[src/rtl/call_register_if.sv]
// Button-panel / FSM side bundle for call_register.
//   slave  : the call_register itself (reads raw buttons and FSM state,
//            drives the latched request vectors).
//   master : whoever drives buttons and FSM state (FSM + pin model).
// Signals:
//   power                  power switch, low drops all requests
//   raw_up/raw_down/raw_car asynchronous, bouncing button inputs
//   status/floor           FSM state and current floor
//   nextup/nextdown        FSM travel direction
//   upcall/downcall/floor_btn latched requests, any_call = OR of them
interface call_register_if #(
  parameter int FLOORS = 8
);
  logic              power;
  logic [FLOORS-1:0] raw_up;
  logic [FLOORS-1:0] raw_down;
  logic [FLOORS-1:0] raw_car;
  logic [3:0]        status;
  logic [2:0]        floor;
  logic              nextup;
  logic              nextdown;
  logic [FLOORS-1:0] upcall;
  logic [FLOORS-1:0] downcall;
  logic [FLOORS-1:0] floor_btn;
  logic              any_call;

  modport slave (
    input  power, raw_up, raw_down, raw_car, status, floor, nextup, nextdown,
    output upcall, downcall, floor_btn, any_call
  );

  modport master (
    output power, raw_up, raw_down, raw_car, status, floor, nextup, nextdown,
    input  upcall, downcall, floor_btn, any_call
  );
endinterface

[src/rtl/call_register.sv]
// call_register: turns raw hall/car buttons into the latched request vectors
// consumed by the elevator FSM.  Every button goes through its own
// synchroniser + debouncer channel which emits a one-cycle press pulse; the
// pulses set request bits that are cleared when the FSM opens the door at the
// matching floor in a compatible direction.
// Ports:
//   clk   system clock (shared with the FSM)
//   rst   synchronous active-high reset
//   bus   call_register_if.slave (buttons, FSM state, request outputs)

// One button channel: 2-flop synchroniser, saturating debounce counter and
// rising-edge detect on the debounced level.
module call_register_chan #(
  parameter int DEBOUNCE = 4
) (
  input  logic clk,
  input  logic rst,
  input  logic raw_i,
  output logic press_o
);
  localparam logic [3:0] DB = 4'(DEBOUNCE);

  logic       s1_q, s2_q, deb_q;
  logic [3:0] cnt_q, cnt_d;
  logic       deb;

  assign deb     = (cnt_q == DB);
  assign press_o = deb & ~deb_q;

  // Counter restarts whenever the synced level drops, so a re-press needs
  // at least one synced-low cycle.
  always_comb begin
    cnt_d = cnt_q;
    if (!s2_q)    cnt_d = '0;
    else if (!deb) cnt_d = cnt_q + 4'd1;
  end

  always_ff @(posedge clk) begin
    if (rst) begin
      s1_q  <= 1'b0;
      s2_q  <= 1'b0;
      cnt_q <= '0;
      deb_q <= 1'b0;
    end else begin
      s1_q  <= raw_i;
      s2_q  <= s1_q;
      cnt_q <= cnt_d;
      deb_q <= deb;
    end
  end
endmodule

module call_register #(
  parameter int FLOORS      = 8,
  parameter int DEBOUNCE    = 4,
  parameter int ST_SHUTDOWN = 0,
  parameter int ST_OPENED   = 7
) (
  input logic             clk,
  input logic             rst,
  call_register_if.slave  bus
);
  localparam int NCH = 3 * FLOORS;
  // No "up" at the top floor and no "down" at the bottom floor.
  localparam logic [FLOORS-1:0] UP_MASK = {1'b0, {(FLOORS-1){1'b1}}};
  localparam logic [FLOORS-1:0] DN_MASK = {{(FLOORS-1){1'b1}}, 1'b0};

  logic [NCH-1:0]    raw_all, press_all;
  logic [FLOORS-1:0] up_q, dn_q, car_q, up_d, dn_d, car_d;
  logic [FLOORS-1:0] sel, clr_up, clr_dn;
  logic              any_q, any_d;
  logic              off, bidir;

  assign raw_all = {bus.raw_car, bus.raw_down, bus.raw_up};

  for (genvar g = 0; g < NCH; g++) begin : g_ch
    call_register_chan #(.DEBOUNCE(DEBOUNCE)) u_ch (
      .clk     (clk),
      .rst     (rst),
      .raw_i   (raw_all[g]),
      .press_o (press_all[g])
    );
  end

  // One-hot floor select while the door is open; an out-of-range floor
  // simply matches nothing.
  for (genvar f = 0; f < FLOORS; f++) begin : g_sel
    assign sel[f] = (bus.status == 4'(ST_OPENED)) && (int'(bus.floor) == f);
  end

  assign off    = !bus.power || (bus.status == 4'(ST_SHUTDOWN));
  assign bidir  = !bus.nextup && !bus.nextdown;
  assign clr_up = sel & {FLOORS{bus.nextup   | bidir}};
  assign clr_dn = sel & {FLOORS{bus.nextdown | bidir}};

  // Clear is applied after the set, so a same-edge press + clear leaves 0.
  always_comb begin
    up_d  = (up_q  | press_all[FLOORS-1:0])          & ~clr_up & UP_MASK;
    dn_d  = (dn_q  | press_all[2*FLOORS-1:FLOORS])   & ~clr_dn & DN_MASK;
    car_d = (car_q | press_all[3*FLOORS-1:2*FLOORS]) & ~sel;
    if (off) begin
      up_d  = '0;
      dn_d  = '0;
      car_d = '0;
    end
    any_d = |{up_d, dn_d, car_d};
  end

  always_ff @(posedge clk) begin
    if (rst) begin
      up_q  <= '0;
      dn_q  <= '0;
      car_q <= '0;
      any_q <= 1'b0;
    end else begin
      up_q  <= up_d;
      dn_q  <= dn_d;
      car_q <= car_d;
      any_q <= any_d;
    end
  end

  assign bus.upcall    = up_q;
  assign bus.downcall  = dn_q;
  assign bus.floor_btn = car_q;
  assign bus.any_call  = any_q;
endmodule

[src/flat_wrapper.sv]
// flat-port wrapper written by rule: the top's interface ports become plain ports
module call_register_flat 
#(
  parameter int FLOORS      = 8,
  parameter int DEBOUNCE    = 4,
  parameter int ST_SHUTDOWN = 0,
  parameter int ST_OPENED   = 7
)
  (clk, rst, bus_power, bus_raw_up, bus_raw_down, bus_raw_car, bus_status, bus_floor, bus_nextup, bus_nextdown, bus_upcall, bus_downcall, bus_floor_btn, bus_any_call);
  call_register_if #(.FLOORS(FLOORS)) bus_i ();
  input logic clk;
  input logic rst;
  input wire logic [$bits(bus_i.power)-1:0] bus_power;
  input wire logic [$bits(bus_i.raw_up)-1:0] bus_raw_up;
  input wire logic [$bits(bus_i.raw_down)-1:0] bus_raw_down;
  input wire logic [$bits(bus_i.raw_car)-1:0] bus_raw_car;
  input wire logic [$bits(bus_i.status)-1:0] bus_status;
  input wire logic [$bits(bus_i.floor)-1:0] bus_floor;
  input wire logic [$bits(bus_i.nextup)-1:0] bus_nextup;
  input wire logic [$bits(bus_i.nextdown)-1:0] bus_nextdown;
  output wire logic [$bits(bus_i.upcall)-1:0] bus_upcall;
  output wire logic [$bits(bus_i.downcall)-1:0] bus_downcall;
  output wire logic [$bits(bus_i.floor_btn)-1:0] bus_floor_btn;
  output wire logic [$bits(bus_i.any_call)-1:0] bus_any_call;
  assign bus_i.power = bus_power;
  assign bus_i.raw_up = bus_raw_up;
  assign bus_i.raw_down = bus_raw_down;
  assign bus_i.raw_car = bus_raw_car;
  assign bus_i.status = bus_status;
  assign bus_i.floor = bus_floor;
  assign bus_i.nextup = bus_nextup;
  assign bus_i.nextdown = bus_nextdown;
  assign bus_upcall = bus_i.upcall;
  assign bus_downcall = bus_i.downcall;
  assign bus_floor_btn = bus_i.floor_btn;
  assign bus_any_call = bus_i.any_call;
  call_register #(.FLOORS(FLOORS), .DEBOUNCE(DEBOUNCE), .ST_SHUTDOWN(ST_SHUTDOWN), .ST_OPENED(ST_OPENED)) u_core (.clk(clk), .rst(rst), .bus(bus_i));
endmodule
[config.mk]
export PLATFORM = ihp-sg13g2
export DESIGN_NAME = call_register_flat
export DESIGN_NICKNAME = d
export VERILOG_FILES = /design/src/rtl/call_register_if.sv /design/src/rtl/call_register.sv /design/src/flat_wrapper.sv
export SDC_FILE = /design/constraint.sdc
export NUM_CORES = 1
export LEC_CHECK = 0
export ABC_AREA = 1
export BUFFER_PORTS_ARGS = -buffer_cell sg13g2_buf_2
export CORE_MARGIN = 20
export CORE_UTILIZATION = 40
export CTS_BUF_LIST = sg13g2_buf_8
export DETAILED_ROUTE_END_ITERATION = 7
export PLACE_DENSITY = 0.63
export RECOVER_POWER = 50
export SYNTH_ARGS = -nofsm -noshare
export SYNTH_HDL_FRONTEND = slang
export SYNTH_SLANG_ARGS = --single-unit
[constraint.sdc]
create_clock -name clk -period 1.1 [get_ports clk]
set_input_delay 0.33 -clock clk [delete_from_list [all_inputs] [get_ports clk]]
set_output_delay 0.33 -clock clk [all_outputs]
set_load 0.05 [all_outputs]
; ---- Yosys cells after proc, flatten, opt, wreduce, memory -nomap -nowiden
; Index checks and enable logic that the tools add are counted.
[totals]
register_bits = 185
inputBits = 36
out_inout_bits = 25
word_cells = 274
[classes]
n_addsub = 23
n_eq_ne = 31
muxes = 3
bitwise = 82
n_reduce_logical = 39
[ops]
columns = operator, n
row1 = "equality test 4 x 3 -> 1 bit, second input constant", 24
row2 = "adder 4 x 1 -> 4 bit, second input constant", 23
row3 = inverter 1 bit, 46
row4 = OR reduction 2 bit, 23
row5 = bitwise AND 8 bit, 3
row6 = OR reduction 24 bit, 1
row7 = bitwise AND 1 bit, 23
row8 = 2-to-1 mux 8 bit, 2
row9 = inverter 8 bit, 2
row10 = bitwise OR 8 bit, 2
row11 = bitwise AND 7 bit, 2
row12 = "equality test 3 bit, second input constant", 4
row13 = logical AND 1 bit, 9
row14 = 2-to-1 mux 7 bit, 1
row15 = inverter 7 bit, 1
row16 = bitwise OR 7 bit, 1
row17 = "equality test 3 x 2 -> 1 bit, second input constant", 2
row18 = zero test 4 bit, 1
row19 = "equality test 3 x 1 -> 1 bit, second input constant", 1
row20 = zero test 1 bit, 3
row21 = zero test 3 bit, 1
row22 = bitwise OR 1 bit, 2
row23 = logical OR 1 bit, 1

; ---- Longest topological paths before layout
; Gate-level depths: netlist (run 1).
[depth]
depth_word = 8
depth_mapped = 12

; ---- By module
; From an unflattened synthesis (run 1), not the netlist that was laid out.
[unflattened]
hier_cells = 821
hier_area_um2 = 14491.6
[by_module_without_submodules]
columns = mod, instances, cells_each, area_each_um2, seq_area_each_um2
row1 = call_register_chan, 22, 29, 549.8, 342.9
row2 = call_register, 1, 183, 2396.8, 1126.7

; ---- Worst setup path after synthesis (run 1)
; No wires, ideal clock.
[synth_timing]
kind = input -> register
startpoint = in bus_status[3]
endpoint = reg u_core.any_q (netlist: u_core.bus.any_call)
setup_time_ns = 0.118
arrival_time_ns = 1.023
required_ns = 0.982
setup_slack_ns = -0.040
cell_stages = 12
n_path_buf = 2
cell_sequence = inv_4 -> nand2_2 -> nor2_2 -> buf_8 -> buf_8 -> nand4_1 -> nand2_1 -> nand2_1 -> nor2_1 -> nand3_1 -> nor2_2 -> nor2b_1
[synth_between]
elab_chain_cells = 7
elab_cells_between_ends = 23
[synth_rtl]
columns = item, line
row1 = start: declaration, flat_wrapper.sv:17  ; input wire logic [$bits(bus_i.status)-1:0] bus_status;
row2 = equality test 4 x 3 -> 1 bit, call_register.sv:88  ; assign sel[f] = (bus.status == 4'(ST_OPENED)) && (int'(bus.floor) == f);
row3 = logical AND 1 bit, call_register.sv:88
row4 = bitwise AND 8 bit / bitwise AND 7 bit (equally long branches), "call_register.sv:94, call_register.sv:93"
row5 = inverter 8 bit / inverter 7 bit (equally long branches), "call_register.sv:99, call_register.sv:98"
row6 = bitwise AND 8 bit / bitwise AND 7 bit (equally long branches), "call_register.sv:99, call_register.sv:98"
row7 = 2-to-1 mux 8 bit / 2-to-1 mux 7 bit (equally long branches), call_register.sv:101  ; if (off) begin
row8 = OR reduction 24 bit (*), call_register.sv:106  ; any_d = |{up_d, dn_d, car_d};
row9 = end signal: assignment, call_register.sv:119  ; any_q <= any_d;
row10 = end: declaration, call_register.sv:71  ; logic any_q, any_d;
; Mark *: on every way between the ends. The rest lies on a longest branch, timed or not.
; A chain may end at the register's enable or synchronous reset.

; ---- Worst setup path in the final report (run 1)
; Same ends and word-level chain as after synthesis.

==> metrics.md, run 1 <==
| Metric | Value |
|---|---|
| TritonCTS clock tree | `done` |
| ANT nets after route | `0` |
| Antenna diode count | `0` |
| WL per Instance | `17.6 µm` |
| Power share of the combinational group | `2.3%` |
| Row count | `47` |
| Sw Pwr | `0.00210 W` |
| Critical path type | `input pin to register` |
| Reg2reg end | `u_core.bus.any_call$_SDFF_PP0_` |
| CP endpoint kind | `register` |
| Period utilization | `94.1%` |
| Placed insts | `1,070` |
| I/O Buffers | `56` |
| Hold Fails Final Rpt | `0` |
| Sw frac | `14.6%` |
| Dpl ws | `-0.244 ns` |
| Area grow syn2layout | `26.2%` |
| Initial Util | `41.4%` |
| Final GP Congestion | `0.509` |
| Clock power share | `36.1%` |
| FMAX | `966 MHz` |
| Outcome | `complete, but fails checks` |
| Sequential area share after synthesis | `64.3%` |
| CTS Sinks | `177` |
| Worst R2R Setup Slack | `0.08 ns` |
| Internal | `0.0122 W` |
| Filler cells | `1,918` |
| Fin cells | `1,137` |
| Vias in the first global route | `5,555` |
| R2R depth | `9` |
| Failing checks | `max-fanout violations` |
| Final nets | `1,160` |
| Crit Reg-Reg Startpoint | `u_core.g_ch[15].u_ch.cnt_q[1]$_SDFFE_PP0N_` |
| Setup violators final | `0` |
| Crit Path Max Fanout | `8` |
| Fin. max-slew vios | `0` |
| Tmin final | `1.04 ns` |
| Placeable Area | `0.0326 mm²` |
| CTS HTree Levels | `5` |
| Worst-path clk slew | `0.03 ns` |
| Sequential Power Share | `61.6%` |
| Hold path start | `bus_raw_car[5]` |
| Hold depth | `2` |
| CTS Buf Count | `49` |
| Synth cell types | `25` |
| RSZ-0062 raised after global routing | `yes` |
| DIE AREA | `0.0500 mm²` |
| Data arrival, critical path | `1.23 ns` |
| Mapped Area | `0.0135 mm²` |
| Commonest non-fill, non-tap cell in the layout | `tiehi` |
| Slew @ Worst Pin | `0.218 ns` |
| Syn. warnings | `1` |
| Max-fanout violation count | `1` |
| Via Count | `5,270` |
| Clock buffer depth | `3` |
| Pwr dens | `843 mW/mm²` |
| Final clock skew | `0.00538 ns` |
| Final worst-path setup slack | `0.0647 ns` |
| Mean post-synth cell area | `17.2 µm²` |
| Initial antenna violation count | `0` |
| CP required | `1.30 ns` |
| Routed WL | `20,000 µm` |
| First-pass GRT wire length | `32,800 µm` |
| Hold EP | `u_core.g_ch[21].u_ch.s1_q$_SDFF_PP0_` |
| Peak VDD IR | `23.2 mV` |
| Synthesized instance count | `785` |
| CP Launch Type | `input pin` |
| Die H | `224 µm` |
| Largest net degree at the start of global routing | `17` |
| Commonest non-fill, non-tap cells in the layout | `177 x tiehi, 175 x dfrbpq_1, 157 x nor2_1` |
| 1st-iter DRT viols | `162` |
| HPWL after detailed placement | `15,200 µm` |
| Type of the worst min-delay path | `input pin to register` |
| Tap cells | `0` |
| Clock latency on the worst-skew pair | `0.31 ns` |
| DIE WIDTH | `224 µm` |
| Leakage | `1040 nW` |
| #FFs+latches synth | `177` |
| Hold bufs inserted after CTS | `0` |
| # DRC | `0` |
| GRT Residual Overflow | `0` |
| Maxcap violations | `0` |
| Share of layout cells above drive strength 1 | `11.9%` |
| CTS Root Cell | `buf_8` |
| GRT Total Usage | `5.59%` |
| Rel. slew slack | `91.3%` |
| Ports | `61` |
| DRT Pass-1 Iters | `4` |
| Vias/cell | `4.64` |
## synthesized netlist by cell type (all sizes together)
cell type	number	area share, %
and2	17	1.1
buf	19	1.3
nand3	27	1.8
a21oi	13	0.87
a21o	1	0.094
nand4	12	0.97
nor2	162	8.8
inv	99	4.1
dfrbpq	177	64
xnor2	3	0.32
nor2b	48	3.3
tiehi	1	0.054
tielo	1	0.054
nand2	97	5.3
nand3b	12	1.1
o21ai	3	0.20
nor3	86	5.8
nand2b	7	0.47
## routing by layer
metal	vias up	routed length (µm)	GRT usage, %
Metal1	3120	-	-
Metal4	0	146	0
Metal5	-	0	0
Metal3	18	8490	8.75
Metal2	2132	11300	14.2
## critical path, cell delays in order
cell	delay [ns]
buf_2	0.07
inv_4	0.02
nand2_2	0.04
nor2_2	0.06
buf_8	0.09
buf_2	0.09
nand4_1	0.11
nand2_1	0.08
nand2_1	0.06
nor2_1	0.06
nand3_1	0.10
nor2_2	0.06
nor2b_1	0.03
## metrics by stage
step | power (W) | util [%] | cell area (µm²) | setup TNS (ns) | hold WS, ns
2_1_floorplan | 0.00911 | - | 14800 | -0.0398 | 0.246
3_3_place_gp | 0.00923 | 48.3 | 15700 | -1.10 | 0.248
3_5_place_dp | 0.00924 | 48.4 | 15800 | -6.44 | 0.249
4_1_cts | 0.0145 | 52.2 | 17000 | 0 | 0.145
5_1_grt | 0.0148 | 52.2 | 17000 | -0.0240 | 0.136
6_report | 0.0143 | 52.2 | 17000 | 0 | 0.171
## logic make-up after synthesis
logic type | synth area share [%]
other cells | 0.108
xor+xnor | 0.323
compound gates | 1.17
flops | 64.3
buf+inv | 5.38
simple gates | 28.7
## flip-flops by register name, indices dropped and copies added, names as in the netlist
name	count
u_core.bus.any_call	1
u_core.g_ch.u_ch.cnt_q	88
u_core.bus.floor_btn	8
u_core.g_ch.u_ch.s2_q	22
u_core.g_ch.u_ch.deb_q	22
u_core.bus.upcall	7
u_core.g_ch.u_ch.s1_q	22
u_core.bus.downcall	7
## final cells by class
cell class                 count  area, µm²  area share (%)
tie                          179       1300            7.64
inverter                      99        548            3.22
multi-input combinational    488       4080            24.0
clock buffer                  49       1160            6.79
timing repair buffer         130       1180            6.91
clock inverter                15       81.6           0.480
sequential                   177       8670            51.0
## timing repair
action | CTS | global route
endpoints found under the setup margin | 0 | 1
gates resized for setup | 0 | 4
setup buffers | 0 | 3
## power by group through the flow
| stage | combinational [W] | sequential (W) | clock [W] |
|---|---|---|---|
| after floorplan | 0.000201 | 0.00890 | 0 |
| after global placement | 0.000324 | 0.00891 | 0 |
| after detailed placement | 0.000329 | 0.00891 | 0 |
| after CTS | 0.000330 | 0.00883 | 0.00529 |
| after global routing | 0.000377 | 0.00883 | 0.00559 |
| final | 0.000330 | 0.00884 | 0.00518 |
## worst max-delay path by stage
stage | startpoint | endpoint | depth (start not counted)
after floorplan | bus_status[3] | u_core.bus.any_call$_SDFF_PP0_ | 12
after global routing | u_core.g_ch[15].u_ch.cnt_q[1]$_SDFFE_PP0N_ | u_core.bus.any_call$_SDFF_PP0_ | 9
final | bus_status[3] | u_core.bus.any_call$_SDFF_PP0_ | 13
after global placement | bus_status[3] | u_core.bus.any_call$_SDFF_PP0_ | 13
after detailed placement | bus_status[3] | u_core.bus.any_call$_SDFF_PP0_ | 13
after CTS | u_core.g_ch[15].u_ch.cnt_q[0]$_SDFFE_PP0N_ | u_core.bus.any_call$_SDFF_PP0_ | 9
Power figures use the tool's default switching activity.
==> inputs of run 2 (changes only) <==
--- a/config.mk
+++ b/config.mk
@@ -11,7 +11,7 @@
 export CORE_UTILIZATION = 40
 export CTS_BUF_LIST = sg13g2_buf_8
 export DETAILED_ROUTE_END_ITERATION = 7
-export PLACE_DENSITY = 0.63
+export PLACE_DENSITY_LB_ADDON = 0.3
 export RECOVER_POWER = 50
 export SYNTH_ARGS = -nofsm -noshare
 export SYNTH_HDL_FRONTEND = slang
==> run 2 against run 1 <==
  * Sequential power about the same
  * Highest routed layer unchanged
  * Cell area decreased by 0.50%
  * Worst hold slack improved by 0.0035 ns
  * The flow still finishes with violations (max-fanout violations)
==> metrics.md, run 2 (synthesis results as in run 1) <==
| Metric | Value |
|---|---|
| Outcome | `complete, but fails checks` |
| Failing checks | `max-fanout violations` |
| Crit path largest cell delay | `0.11 ns (about the same)` |
| Leakage | `1050 nW (+1.7%)` |
| Slowest CP cell | `nand4_1` |
| Period utilization | `95.3% (+1.2 points)` |
| Slew @ Worst Pin | `0.231 ns (+0.0125 ns)` |
| Initial Util | `41.4% (unchanged)` |
| Final GP Congestion | `0.501 (-1.5%)` |
| Data arrival, critical path | `1.24 ns (about the same)` |
| CP Launch Type | `input pin` |
| Commonest non-fill, non-tap cells in the layout | `177 x tiehi, 176 x dfrbpq_1, 156 x nor2_1` |
| Ports | `61 (unchanged)` |
| Metal3 WL | `8470 µm (-0.18%)` |
| GRT Total Usage | `5.56% (-0.036 points)` |
| Via Count | `5,302 (+0.61%)` |
| Fin cells | `1,133 (-0.35%)` |
| Crit path cell chain | `buf_2 > inv_4 > nand2_2 > nor2_2 > buf_8 > buf_2 > nand4_1 > nand2_1 > nand2_1 > nor2_1 > nand3_1 > nor2_2 > nor2b_1` |
| Share of layout cells above drive strength 1 | `11.5% (-0.40 points)` |
| CP endpoint kind | `register` |
| Clock latency on the worst-skew pair | `0.31 ns (about the same)` |
| WP buf/inv | `4 (unchanged)` |
| Area grow syn2layout | `25.6%` |
| Metal4 wire length | `122 µm (-16%)` |
| Largest net degree at the start of global routing | `17 (unchanged)` |
| Rel. slew slack | `90.8% (-0.50 points)` |
| Final nets | `1,156 (-0.34%)` |
| Hold bufs inserted after CTS | `0 (unchanged)` |
| Vias in the first global route | `5,487 (-1.2%)` |
| CTS Buf Count | `49 (unchanged)` |
| Vias/cell | `4.68 (+0.96%)` |
| First-pass GRT wire length | `32,700 µm (about the same)` |
| Initial antenna violation count | `0 (unchanged)` |
| CTS Root Cell | `buf_8` |
| Final clock skew | `0.00481 ns (-0.000571 ns)` |
| GRT Residual Overflow | `0 (unchanged)` |
| Row count | `47 (unchanged)` |
| ANT nets after route | `0 (unchanged)` |
| Max-fanout violation count | `1 (unchanged)` |
| CP required | `1.29 ns (about the same)` |
| WL per Instance | `17.8 µm (+1.2%)` |
| Hold Fails Final Rpt | `0 (unchanged)` |
| Pwr dens | `844 mW/mm² (about the same)` |
| Peak VDD IR | `8.62 mV (-63%)` |
| Fin. max-slew vios | `0 (unchanged)` |
| CTS HTree Levels | `5 (unchanged)` |
| Tmin final | `1.05 ns (+0.0133 ns)` |
| Placed insts | `1,065 (-0.47%)` |
| Final instance area | `0.0169 mm² (-0.50%)` |
| Post-placement cell area | `0.0156 mm² (-0.83%)` |
| Largest Register | `u_core.g_ch.u_ch.cnt_q` |
| TritonCTS clock tree | `done` |
| Worst-path clk slew | `0.03 ns (about the same)` |
| Delay-heaviest family, CP | `simple AND/OR/NAND/NOR gates` |
| Largest register FFs | `88 (unchanged)` |
| Setup violators final | `0 (unchanged)` |
| Metal2 wire length | `11,500 µm (+1.8%)` |
| CTS Sinks | `177 (unchanged)` |
| # DRC | `0 (unchanged)` |
| Commonest non-fill, non-tap cell in the layout | `tiehi` |
| DRT Pass-1 Iters | `4 (unchanged)` |
| HPWL after detailed placement | `15,300 µm (+0.59%)` |
| 1st-iter DRT viols | `134 (-17%)` |
| Crit Path Max Fanout | `8 (unchanged)` |
| Total power | `0.0143 W (-0.41%)` |
| DIE AREA | `0.0500 mm² (unchanged)` |
| FMAX | `954 MHz (-1.3%)` |
| Maxcap violations | `0 (unchanged)` |
| Tap cells | `0 (unchanged)` |
| Filler cells | `1,856 (-3.2%)` |
| DIE WIDTH | `224 µm (unchanged)` |
| Clock buffer depth | `3 (unchanged)` |
| Critical path type | `input pin to register` |
| Die H | `224 µm (unchanged)` |
| Placeable Area | `0.0326 mm² (unchanged)` |
| Routed WL | `20,100 µm (+0.82%)` |
| Type of the worst min-delay path | `input pin to register` |
| I/O Buffers | `56 (unchanged)` |
| Antenna diode count | `0 (unchanged)` |
[run 2: changes by cell type in the layout (fill, tap and decap cells not counted), moves of 2 or more]
cell,previous run,this run
buf_1,59,63
buf_2,62,59
buf_8,55,52
buf_4,3,1
nand2_1,94,92
nand2_2,3,5
[run 2: worst paths after layout]
| path | startpoint | cells past startpoint | end | slack, ns |
|---|---|---|---|---|
| worst max register to register | u_core.g_ch[15].u_ch.cnt_q[0]$_SDFFE_PP0N_ | 9 | u_core.bus.any_call$_SDFF_PP0_ | 0.07 |
| worst min register to register | u_core.g_ch[15].u_ch.s1_q$_SDFF_PP0_ | 1 | u_core.g_ch[15].u_ch.s2_q$_SDFF_PP0_ | 0.26 |
| worst max-delay path | bus_status[3] | 13 | u_core.bus.any_call$_SDFF_PP0_ | 0.05 |
| worst min-delay path | bus_raw_down[6] | 2 | u_core.g_ch[14].u_ch.s1_q$_SDFF_PP0_ | 0.17 |
[run 2: routing by layer]
layer / GRT usage (%) / share of wire [%] / vias to the layer above
Metal5: 0 / 0 / -
Metal2: 14.1 / 57 / 2159
Metal3: 8.76 / 42 / 38
Metal4: 0 / 0.61 / 0
Metal1: - / - / 3105
[run 2: power breakdown]
| part | internal [W] | switching, W | total (W) |
|---|---|---|---|
| logic | 0.000115 | 0.000202 | 0.000317 |
| clock network | 0.00330 | 0.00183 | 0.00513 |
| registers | 0.00882 | 0.0000193 | 0.00884 |
| total | 0.0122 | 0.00205 | 0.0143 |
[run 2: worst reg2reg max path: stages (launching register included)]
cell and delay (ns):
dfrbpq_1 0.20, nor2_2 0.07, nand3_1 0.13, o21ai_1 0.18, nand2_2 0.09, nor2_2 0.06, nor2_1 0.04, nand3_1 0.06
nor2_2 0.04, nor2b_1 0.05
[run 2: cell type report]
class / instances / area [µm²] / area share [%]
Clock buffer: 49 / 1160 / 6.83
Clock inverter: 15 / 81.6 / 0.482
Inverter: 99 / 548 / 3.24
Multi-Input combinational cell: 488 / 4090 / 24.2
Sequential cell: 177 / 8670 / 51.2
Tie cell: 179 / 1300 / 7.67
Timing Repair Buffer: 126 / 1080 / 6.37
[run 2: what timing repair did]
item / 4_1_cts / 5_1_grt
gates resized for setup: 0 / 10
setup buffers: 0 / 4
endpoints found under the setup margin: 0 / 2
[run 2: per-stage QoR]
| stage | TNS (ns) | utilization (%) | hold WS [ns] | setup WS (ns) |
|---|---|---|---|---|
| floorplan | -0.0398 | - | 0.246 | -0.0398 |
| global placement | -3.49 | 48.0 | 0.248 | -0.284 |
| detailed placement | -3.60 | 48.0 | 0.249 | -0.311 |
| CTS | 0 | 51.8 | 0.150 | 0.0156 |
| global route | -0.0170 | 52.0 | 0.138 | -0.0170 |
| finish | 0 | 52.0 | 0.175 | 0.0513 |
==> inputs of run 3 (changes only) <==
--- a/config.mk
+++ b/config.mk
@@ -8,8 +8,8 @@
 export ABC_AREA = 1
 export BUFFER_PORTS_ARGS = -buffer_cell sg13g2_buf_2
 export CORE_MARGIN = 20
-export CORE_UTILIZATION = 40
-export CTS_BUF_LIST = sg13g2_buf_8
+export CORE_UTILIZATION = 50
+export CTS_BUF_LIST = sg13g2_buf_16
 export DETAILED_ROUTE_END_ITERATION = 7
 export PLACE_DENSITY_LB_ADDON = 0.3
 export RECOVER_POWER = 50
==> run 3 against run 2 <==
  * The run ends with max-fanout violations, negative setup slack unresolved
  * Maximum frequency fell by 13%
  * Sequential power barely moved
  * Worst hold slack improved by 0.015 ns
  * Clock power rose by 73%
  * Power rose by 26%
  * Cell count rose by 1.1%
  * Largest power group is now the clock network
  * Clock-buffer cell count did not move
==> metrics.md, run 3 (synthesis results as in run 1) <==
| Metric | Value |
|---|---|
| Pwr dens | `993 mW/mm² (+18%)` |
| Maxcap violations | `0 (unchanged)` |
| CTS Buf Count | `49 (unchanged)` |
| DIE AREA | `0.0417 mm² (-17%)` |
| Placed insts | `1,069 (+0.38%)` |
| Share of layout cells above drive strength 1 | `12.4% (+0.93 points)` |
| Failing checks | `max-fanout violations, negative setup slack` |
| Data arrival, critical path | `1.38 ns (+0.14 ns)` |
| I/O Buffers | `56 (unchanged)` |
| FMAX | `828 MHz (-13%)` |
| CTS Sinks | `177 (unchanged)` |
| CP Launch Type | `input pin` |
| CP endpoint kind | `register` |
| Metal4 wire length | `429 µm (+250%)` |
| Rel. slew slack | `92.4% (+1.6 points)` |
| Vias/cell | `4.80 (+2.5%)` |
| Sw Pwr | `0.00261 W (+27%)` |
| Row count | `42 (-11%)` |
| Setup violators final | `2 (+2)` |
| Hold depth | `2 (unchanged)` |
| DRT Pass-1 Iters | `5 (+1)` |
| Hold bufs inserted after CTS | `0 (unchanged)` |
| Hold Fails Final Rpt | `0 (unchanged)` |
| Ports | `61 (unchanged)` |
| Max-fanout violation count | `1 (unchanged)` |
| Largest net degree at the start of global routing | `17 (unchanged)` |
| Outcome | `complete, but fails checks` |
| CP required | `1.27 ns (-0.02 ns)` |
| Metal2 wire length | `12,300 µm (+6.8%)` |
| Crit Path Max Fanout | `7 (-1)` |
| Placeable Area | `0.0260 mm² (-20%)` |
| Commonest non-fill, non-tap cells in the layout | `177 x tiehi, 175 x dfrbpq_1, 155 x nor2_1` |
| RSZ-0062 raised after global routing | `yes` |
| Power share of the combinational group | `1.9% (-0.3 points)` |
| Final nets | `1,168 (+1.0%)` |
| First-pass GRT wire length | `33,500 µm (+2.2%)` |
| CTS HTree Levels | `5 (unchanged)` |
| Worst Setup SP | `bus_status[3]` |
| Period utilization | `110% (+15 points)` |
| Post-placement cell area | `0.0157 mm² (+0.26%)` |
| Metal3 WL | `8410 µm (-0.73%)` |
| Area grow syn2layout | `34.9%` |
| Worst R2R Setup Slack | `0.05 ns (-0.02 ns)` |
| Worst-path clk slew | `0.02 ns (about the same)` |
| Leakage | `611 nW (-42%)` |
| GRT Total Usage | `6.92% (+1.4 points)` |
| Initial antenna violation count | `0 (unchanged)` |
| Final clock skew | `0.0105 ns (+0.00569 ns)` |
| Tmin final | `1.21 ns (+0.160 ns)` |
| # DRC | `0 (unchanged)` |
| Reg2reg end | `u_core.bus.downcall[5]$_SDFF_PP0_` |
| Commonest non-fill, non-tap cell in the layout | `tiehi` |
| CTS Root Cell | `buf_16` |
| Hold path start | `bus_raw_car[0]` |
| Via Count | `5,492 (+3.6%)` |
| Routed WL | `21,200 µm (+5.3%)` |
| Die H | `204 µm (-8.7%)` |
| R2R depth | `9 (unchanged)` |
| Antenna diode count | `0 (unchanged)` |
| Clock buffer depth | `3 (unchanged)` |
| Final GP Congestion | `0.498 (-0.74%)` |
| Slew @ Worst Pin | `0.190 ns (-0.0407 ns)` |
| Critical path type | `input pin to register` |
| TritonCTS clock tree | `done` |
| Largest register FFs | `88 (unchanged)` |
| ANT nets after route | `0 (unchanged)` |
| Crit Reg-Reg Startpoint | `u_core.g_ch[13].u_ch.cnt_q[0]$_SDFFE_PP0N_` |
| Initial Util | `51.9% (+10 points)` |
| Sequential Power Share | `49.0% (-13 points)` |
| Internal | `0.0154 W (+26%)` |
| Sw frac | `14.5% (+0.073 points)` |
| Clock latency on the worst-skew pair | `0.29 ns (-0.02 ns)` |
| Final worst-path setup slack | `-0.108 ns (-0.160 ns)` |
| Largest Register | `u_core.g_ch.u_ch.cnt_q` |
| GRT Residual Overflow | `0 (unchanged)` |
| 1st-iter DRT viols | `256 (+91%)` |
| WL per Instance | `18.5 µm (+4.2%)` |
| Tap cells | `0 (unchanged)` |
| Vias in the first global route | `5,556 (+1.3%)` |
| Hold EP | `u_core.g_ch[16].u_ch.s1_q$_SDFF_PP0_` |
| Peak VDD IR | `36.9 mV (+330%)` |
| Final instance area | `0.0182 mm² (+7.4%)` |
| Fin. max-slew vios | `0 (unchanged)` |
| Fin cells | `1,145 (+1.1%)` |
| Type of the worst min-delay path | `input pin to register` |
| Clock power share | `49.1% (+13 points)` |
| HPWL after detailed placement | `15,400 µm (+0.42%)` |
| DIE WIDTH | `204 µm (-8.7%)` |
[run 3: cell types whose count changed in the layout (fill, tap and decap cells not counted), sizes merged]
cell,before,now
buf,175,187
[run 3: critical path, cell delays in order]
cell	delay (ns)
buf_16	0.06
inv_8	0.02
nand2_2	0.07
nor2_2	0.16
buf_8	0.13
nand4_1	0.14
nand2_1	0.09
nand2_1	0.08
nor2_1	0.07
nand3_1	0.12
nor2_2	0.08
nor2b_1	0.04
[run 3: how the worst max path moves through the flow]
stage                                     end
3_5_place_dp   u_core.bus.any_call$_SDFF_PP0_
3_3_place_gp   u_core.bus.any_call$_SDFF_PP0_
4_1_cts        u_core.bus.any_call$_SDFF_PP0_
2_1_floorplan  u_core.bus.any_call$_SDFF_PP0_
5_1_grt        u_core.bus.any_call$_SDFF_PP0_
6_report       u_core.bus.any_call$_SDFF_PP0_
[run 3: layer usage]
metal | part of all wire [%] | global-route usage (%)
Metal5 | 0.24 | 0
Metal4 | 2.0 | 0
Metal3 | 40 | 10.5
Metal2 | 58 | 18.0
[run 3: power groups by stage]
stage	logic [W]	registers (W)	clock network, W
4_1_cts	0.000319	0.00885	0.00896
6_report	0.000340	0.00885	0.00887
5_1_grt	0.000383	0.00885	0.00925
2_1_floorplan	0.000201	0.00890	0
3_5_place_dp	0.000315	0.00891	0
3_3_place_gp	0.000311	0.00891	0
[run 3: repair_timing]
action,in CTS,in global routing
setup buffers,2,12
endpoints found under the setup margin,1,2
resized for setup,1,20
pin swaps,2,25
gates cloned,0,0
[run 3: through the flow]
| step | setup WS, ns | hold WS [ns] | utilization [%] | TNS, ns | total power (W) |
|---|---|---|---|---|---|
| 2_1_floorplan | -0.0398 | 0.246 | - | -0.0398 | 0.00911 |
| 3_3_place_gp | -0.321 | 0.248 | 60.3 | -1.71 | 0.00922 |
| 3_5_place_dp | -0.335 | 0.249 | 60.3 | -2.18 | 0.00923 |
| 4_1_cts | 0.00716 | 0.165 | 69.2 | 0 | 0.0181 |
| 5_1_grt | -0.158 | 0.149 | 70.0 | -0.241 | 0.0185 |
| 6_report | -0.108 | 0.190 | 70.0 | -0.137 | 0.0181 |
[run 3: cell type report]
type | instances | area, µm²
clock buffer | 49 | 2220
clock inverter | 15 | 81.6
fill | 1186 | 7800
inverter | 99 | 555
multi-input combinational | 488 | 4110
sequential | 177 | 8670
tie | 179 | 1300
timing repair buffer | 138 | 1240
